==> config.mk <==
export PLATFORM = asap7
export DESIGN_NAME = load_store_unit
export DESIGN_NICKNAME = d
export VERILOG_FILES = /design/src/rtl/load_store_unit.sv
export SDC_FILE = /design/constraint.sdc
export NUM_CORES = 1
export LEC_CHECK = 0
export ABC_CLOCK_PERIOD_IN_PS = 280
export BUFFER_PORTS_ARGS = -buffer_cell BUFx2_ASAP7_75t_R
export CORE_UTILIZATION = 25
export CORNER = TC
export CTS_BUF_LIST = BUFx2_ASAP7_75t_R BUFx4_ASAP7_75t_R BUFx8_ASAP7_75t_R
export DETAILED_ROUTE_END_ITERATION = 8
export GPL_ROUTABILITY_DRIVEN = 0
export PLACE_DENSITY = 0.5
export SLEW_MARGIN = 20
export SYNTH_ARGS = -nofsm -noshare
export SYNTH_HDL_FRONTEND = slang
export SYNTH_SLANG_ARGS = --single-unit
==> constraint.sdc <==
# times in ps, capacitances in fF
create_clock -name clk_i -period 280 [get_ports clk_i]
set_input_delay 56 -clock clk_i [delete_from_list [all_inputs] [get_ports clk_i]]
set_output_delay 56 -clock clk_i [all_outputs]
set_load 5 [all_outputs]
==> src/rtl/load_store_unit.sv <==
// Memory-stage load/store unit. It runs one data-memory transaction per
// instruction over a req/gnt/rvalid bus and stalls the pipeline until that
// transaction completes. It builds store byte-enables and lane data, extracts
// and extends load data, and flags misaligned or illegal accesses. A flagged
// access never reaches the bus.
module load_store_unit #(
    parameter int DATA_WIDTH = 32,
    parameter int ADDR_WIDTH = 32
) (
    input  logic                  clk_i,
    input  logic                  rst_n_i,
    input  logic                  ValidM_i,
    input  logic                  MemReadM_i,
    input  logic                  MemWriteM_i,
    input  logic [2:0]            Funct3M_i,
    input  logic [ADDR_WIDTH-1:0] ALUResultM_i,
    input  logic [DATA_WIDTH-1:0] WriteDataM_i,
    input  logic                  HoldM_i,
    input  logic                  FlushM_i,
    output logic                  dmem_req_o,
    output logic                  dmem_we_o,
    output logic [ADDR_WIDTH-1:0] dmem_addr_o,
    output logic [3:0]            dmem_be_o,
    output logic [DATA_WIDTH-1:0] dmem_wdata_o,
    input  logic                  dmem_gnt_i,
    input  logic                  dmem_rvalid_i,
    input  logic [DATA_WIDTH-1:0] dmem_rdata_i,
    output logic [DATA_WIDTH-1:0] ReadDataM_o,
    output logic                  StallM_o,
    output logic                  MemErrM_o
);

    // Funct3 access encodings.
    localparam logic [2:0] F3_B  = 3'b000;
    localparam logic [2:0] F3_H  = 3'b001;
    localparam logic [2:0] F3_BU = 3'b100;
    localparam logic [2:0] F3_HU = 3'b101;

    typedef enum logic [1:0] {
        S_IDLE   = 2'd0,
        S_WAIT_R = 2'd1,
        S_HOLD   = 2'd2
    } state_e;

    state_e                  state_q, state_d;
    logic [DATA_WIDTH-1:0]   rdata_q, rdata_d;
    logic                    discard_q, discard_d;
    logic [1:0]              off_q, off_d;
    logic [2:0]              f3_q, f3_d;

    logic                    access;
    logic                    illegal;
    logic                    misaligned;
    logic                    bad_access;
    logic                    legal_access;
    logic [DATA_WIDTH-1:0]   load_fmt;
    logic                    req;
    logic                    stall;
    logic                    err;
    logic [DATA_WIDTH-1:0]   rdata_out;

    // Extract the addressed byte or half from the read word, then sign- or zero-extend it.
    function automatic logic [DATA_WIDTH-1:0] format_load(
        input logic [DATA_WIDTH-1:0] word,
        input logic [1:0]            off,
        input logic [2:0]            f3
    );
        logic [7:0]  b;
        logic [15:0] h;
        b = word[{off, 3'b000} +: 8];
        h = off[1] ? word[31:16] : word[15:0];
        case (f3)
            F3_B:    format_load = {{24{b[7]}}, b};
            F3_BU:   format_load = {24'b0, b};
            F3_H:    format_load = {{16{h[15]}}, h};
            F3_HU:   format_load = {16'b0, h};
            default: format_load = word;
        endcase
    endfunction

    // Classify the incoming access as legal, misaligned or illegal.
    always_comb begin
        access     = ValidM_i & (MemReadM_i | MemWriteM_i) & ~FlushM_i;
        illegal    = (Funct3M_i == 3'b011) | (Funct3M_i == 3'b110) |
                     (Funct3M_i == 3'b111) | (MemWriteM_i & Funct3M_i[2]);
        misaligned = ((Funct3M_i[1:0] == 2'b10) & (ALUResultM_i[1:0] != 2'b00)) |
                     ((Funct3M_i[1:0] == 2'b01) & ALUResultM_i[0]);
        bad_access   = access & (illegal | misaligned);
        legal_access = access & ~bad_access;
    end

    // Build the store byte-enables and the lane-replicated write data. Reads enable all four lanes.
    always_comb begin
        dmem_addr_o = {ALUResultM_i[ADDR_WIDTH-1:2], 2'b00};
        case (Funct3M_i[1:0])
            2'b00: begin
                dmem_be_o    = 4'b0001 << ALUResultM_i[1:0];
                dmem_wdata_o = {4{WriteDataM_i[7:0]}};
            end
            2'b01: begin
                dmem_be_o    = ALUResultM_i[1] ? 4'b1100 : 4'b0011;
                dmem_wdata_o = {2{WriteDataM_i[15:0]}};
            end
            default: begin
                dmem_be_o    = 4'b1111;
                dmem_wdata_o = WriteDataM_i;
            end
        endcase
        if (!MemWriteM_i) begin
            dmem_be_o = 4'b1111;
        end
    end

    assign load_fmt = format_load(dmem_rdata_i, off_q, f3_q);

    // Compute the next state, the bus request and the stall and result outputs.
    always_comb begin
        // NOTE: every signal gets a default before the case so that no path
        // leaves a value unassigned, which would infer a latch.
        state_d   = state_q;
        rdata_d   = rdata_q;
        discard_d = discard_q;
        off_d     = off_q;
        f3_d      = f3_q;
        req       = 1'b0;
        stall     = 1'b0;
        err       = 1'b0;
        rdata_out = '0;

        case (state_q)
            S_IDLE: begin
                err = bad_access;
                if (legal_access) begin
                    req = 1'b1;
                    if (dmem_gnt_i) begin
                        if (MemWriteM_i) begin
                            // Store is done at grant. Park in HOLD so it is not reissued while frozen.
                            if (HoldM_i) begin
                                state_d = S_HOLD;
                            end
                        end else begin
                            stall     = 1'b1;
                            state_d   = S_WAIT_R;
                            off_d     = ALUResultM_i[1:0];
                            f3_d      = Funct3M_i;
                            discard_d = 1'b0;
                        end
                    end else begin
                        stall = 1'b1;
                    end
                end
            end

            S_WAIT_R: begin
                // The read can't be abandoned. A flush only marks its data for discard.
                if (FlushM_i) begin
                    discard_d = 1'b1;
                end
                if (dmem_rvalid_i) begin
                    discard_d = 1'b0;
                    if (discard_q | FlushM_i) begin
                        state_d = S_IDLE;
                    end else begin
                        rdata_d   = load_fmt;
                        rdata_out = load_fmt;
                        state_d   = HoldM_i ? S_HOLD : S_IDLE;
                    end
                end else begin
                    stall = 1'b1;
                end
            end

            S_HOLD: begin
                rdata_out = rdata_q;
                if (FlushM_i | ~HoldM_i) begin
                    state_d = S_IDLE;
                end
            end

            default: begin
                state_d = S_IDLE;
            end
        endcase
    end

    // While reset is asserted, force the control outputs and the load result to zero.
    always_comb begin
        dmem_req_o  = req & rst_n_i;
        dmem_we_o   = req & rst_n_i & MemWriteM_i;
        StallM_o    = stall & rst_n_i;
        MemErrM_o   = err & rst_n_i;
        ReadDataM_o = rst_n_i ? rdata_out : '0;
    end

    // State and capture registers. Reset returns to IDLE with no held data.
    always_ff @(posedge clk_i or negedge rst_n_i) begin
        if (!rst_n_i) begin
            state_q   <= S_IDLE;
            rdata_q   <= '0;
            discard_q <= 1'b0;
            off_q     <= 2'b00;
            f3_q      <= 3'b000;
        end else begin
            // NOTE: non-blocking assignments, so every flop samples its pre-edge value.
            state_q   <= state_d;
            rdata_q   <= rdata_d;
            discard_q <= discard_d;
            off_q     <= off_d;
            f3_q      <= f3_d;
        end
    end

endmodule

==> results.md <==
- Maximum clock insertion buffer count: 2
- Total setup violations reported at the end of the flow: 36
- DRC violation count after routing: 0
- Final count of hold timing violations: 0
- Violation count after the first detailed-routing iteration: 101
- Total iterations of the first detailed-routing run: 4
- Portion of the post-synthesis area used by sequential elements: 0.282
- Data arrival time at the worst-slack endpoint: around 330 ps
- Number of routed nets with antenna violations: 0
- Core Box Area: 209 um^2
- Power density over the cells: 9560 nW/um^2
- Count of state elements after synthesis: 40
- Via count: about 5,000
- Leakage: 70.8 nW
- Area of all placed cells without fillers: 74.6 um^2
- First-pass GRT wire length: approximately 2.6 mm
- Pin count of the biggest net entering global routing: 28
- Initial core utilization: 0.257
- Post-route clock skew: slightly below 4 ps
- Buffer cell driving the clock tree root: BUFx4_ASAP7_75t_R
- Setup CP Type: reg2out
- Height of the die: 16.7 um
- Net count of the finished layout: 766
- Library cell with the largest summed area after synthesis: DFFASRHQNx1_ASAP7_75t_R
- Number of port buffers: approximately 150
- Slew @ Worst Pin: 92.3 ps
- Post-route non-filler standard cell count: 765
- Max-cap violations: 0
- Overall power of the completed layout: 0.713 mW
- Cts hold-fix bufs: 0
- Drt via density: 6.65
- Proportion of layout cells with a drive suffix above 1: 0.571
- Worst setup slack after placement: -60.9 ps
- Smallest hold slack: about 23 ps
- CP Capture Type: output port
- Number of pins with negative max-slew slack in the final report: 0
- Number of synthesis warnings: 1
- M3 layer wire length in the routed design: 779 um
- Wire length the detailed router placed on M2: 645 um
- Total Routing Usage GR: 0.0730
- Cell Area, Synth: 53.7 um^2
- Placed instance area: between 70 and 80 um^2
- Classification of the worst-slack hold path: in2async
- Worst Setup Slack, final: -109 ps
- Horiz. Die Dim: ~17 um
- Syn avg cell area: 0.118 um^2
- TritonCTS clock tree: done
- Setup repair after global routing missed its margin: true
- Maximum clock frequency: about 2600 MHz
- Synth top area share: 0.282
- # clock sinks: 40
- Ranking of synthesized cells by area: DFFASRHQNx1_ASAP7_75t_R (28%), AND2x2_ASAP7_75t_R (9.3%), BUFx2_ASAP7_75t_R (9.1%), OA21x2_ASAP7_75t_R (8.9%), AO21x1_ASAP7_75t_R (8.5%)
- Leftover overflow at the end of global routing: 0
- Final WL: roughly 1.7 mm
- Ordered list of cells on the worst path: BUFx3, AND2x2, AO21x1, OA211x2, AO221x1, AO32x2, BUFx6f
- Insertion delay of the later-clocked pin in the worst-skew pair: 57 ps
- Post-CTS clock slew at the launch and capture registers of the worst setup and hold paths: 26 ps
- Run status: finished with violations
- Die Area: 277 um^2
- Maximum resistive drop on vdd: roughly 2.8 mV
- Slowest stage cell on the critical path: DFFASRHQNx1_ASAP7_75t_R
- Share of the core filled with cells in the final layout: 0.358
- Inst Count DP: 740
- Crit Path Max Fanout: 8
- Top cell family by delay on the critical path: compound AO/OA/AOI/OAI gates
- Setup crit start kind: flop
- Number of rows created at floorplan: between 50 and 60
- Data required time at the worst endpoint: 224 ps
- Synth Instances: 454
- Via count of the first global-routing pass: a little under 5,000
- Violations in the final reports: negative setup slack
- Detail-routed net length per standard cell: 2.24 um
- Detail Route M4 WL: 231 um
- Layout-stage area growth over the synthesis result: 38.9%
- Slew HR: 0.712
- Final HPWL DP: between 1 and 1.5 mm
- Delay of the slowest cell on the worst path: 63 ps
- Number of top-level pins: between 200 and 250
- TNS Setup: -3300 ps
- Min Tclk post-route: ~390 ps
- Number of buffers added by the clock tree synthesis step: 5
- Portion of the clock cycle consumed by the worst path in the final layout: 1.39
- Distinct cell type count after synthesis: 32
- Antenna fix cells: 0
- Depth of the CTS H-tree: 2
- Number of buffer and inverter stages on the critical path: 2
report_power, final:
group / internal, mW / total (mW) / switching, mW / leakage, nW
Sequential: 0.200 / 0.224 / 0.0237 / 7.42
Clock: 0.0513 / 0.108 / 0.0572 / 0.972
Combinational: 0.196 / 0.381 / 0.185 / 62.4
worst paths after layout:
kind                            slack [ps]                      end  cells after the start                    from
min in group clk_i                      36   state_q[0]$_DFFE_PN0P_                      3              dmem_gnt_i
worst max-delay path                  -109          ReadDataM_o[11]                      7    off_q[0]$_DFFE_PN0P_
max in group asynchronous              218  rdata_q[30]$_DFFE_PN0P_                      2                 rst_n_i
worst min register to register          58   rdata_q[4]$_DFFE_PN0P_                      1  rdata_q[4]$_DFFE_PN0P_
worst max register to register           4  rdata_q[24]$_DFFE_PN0P_                      7    off_q[0]$_DFFE_PN0P_
worst min-delay path                    23   rdata_q[4]$_DFFE_PN0P_                      2                 rst_n_i
kinds of logic after synthesis:
kind of cell	synth area share
other cells	0.00163
simple gates	0.177
compound gates	0.399
buf+inv	0.140
flops	0.282
cell type report:
type,instances,area (um^2)
fill,1089,134
multi-input combinational,296,31.9
timing repair buffer,228,19.7
sequential,40,15.2
tap,106,3.09
inverter,45,2.04
tie,42,1.84
clock buffer,8,0.831
synthesized netlist by cell type:
| cell type | instances |
|---|---|
| NAND2x1_ASAP7_75t_R | 14 |
| OR3x1_ASAP7_75t_R | 2 |
| AND5x1_ASAP7_75t_R | 1 |
| OA211x2_ASAP7_75t_R | 3 |
| AOI211x1_ASAP7_75t_R | 1 |
| AND3x1_ASAP7_75t_R | 10 |
| TIELOx1_ASAP7_75t_R | 1 |
| OR4x2_ASAP7_75t_R | 1 |
| TIEHIx1_ASAP7_75t_R | 1 |
| NAND3x1_ASAP7_75t_R | 1 |
| BUFx6f_ASAP7_75t_R | 2 |
| BUFx3_ASAP7_75t_R | 3 |
| AO22x1_ASAP7_75t_R | 1 |
| INVx1_ASAP7_75t_R | 45 |
| AO211x2_ASAP7_75t_R | 1 |
| AND4x1_ASAP7_75t_R | 5 |
| AND2x2_ASAP7_75t_R | 57 |
| NAND2x2_ASAP7_75t_R | 2 |
| AOI21x1_ASAP7_75t_R | 16 |
| OAI21x1_ASAP7_75t_R | 14 |
| NOR2x1_ASAP7_75t_R | 1 |
| OR4x1_ASAP7_75t_R | 1 |
| DFFASRHQNx1_ASAP7_75t_R | 40 |
| AO32x1_ASAP7_75t_R | 10 |
| OA21x2_ASAP7_75t_R | 47 |
| BUFx2_ASAP7_75t_R | 67 |
| OA221x2_ASAP7_75t_R | 1 |
| OR2x2_ASAP7_75t_R | 10 |
| AO221x1_ASAP7_75t_R | 21 |
| OAI22x1_ASAP7_75t_R | 22 |
| AO21x1_ASAP7_75t_R | 52 |
| BUFx4f_ASAP7_75t_R | 1 |
cell usage in the layout (no fill, tap or decap), drive strengths merged, types with 3 or more instances in the layout:
cell and n:
OA211 3, OA21 47, OAI22 22, AND2 57
TIEHI 40, AO21 52, OR2 11, DFFASRHQN 40
OR4 3, NAND2 16, AND3 10, INV 45
AO221 21, OAI21 14, AND4 5, BUF 236
AO32 10, AOI21 16
metal layers:
metal  up-vias  track usage  share of wire
M1        1922            -              -
M2        2757        0.156           0.38
M3         309        0.141           0.45
M4          83       0.0420           0.13
M5          20       0.0173          0.032
M6           0      0.00226         0.0012
M7           -            0              0
state kept, by name, indices dropped and copies added, names as in the netlist:
signal     count
rdata_q       32
f3_q           3
off_q          2
state_q        2
discard_q      1
what timing repair did:
action	CTS	global route
endpoints found under the hold margin	0	0
setup endpoints to repair	65	63
setup buffers	14	7
resized for setup	73	9
gates cloned	2	1
pin swaps	14	7
Note: power is estimated with default switching activity, not from simulation.
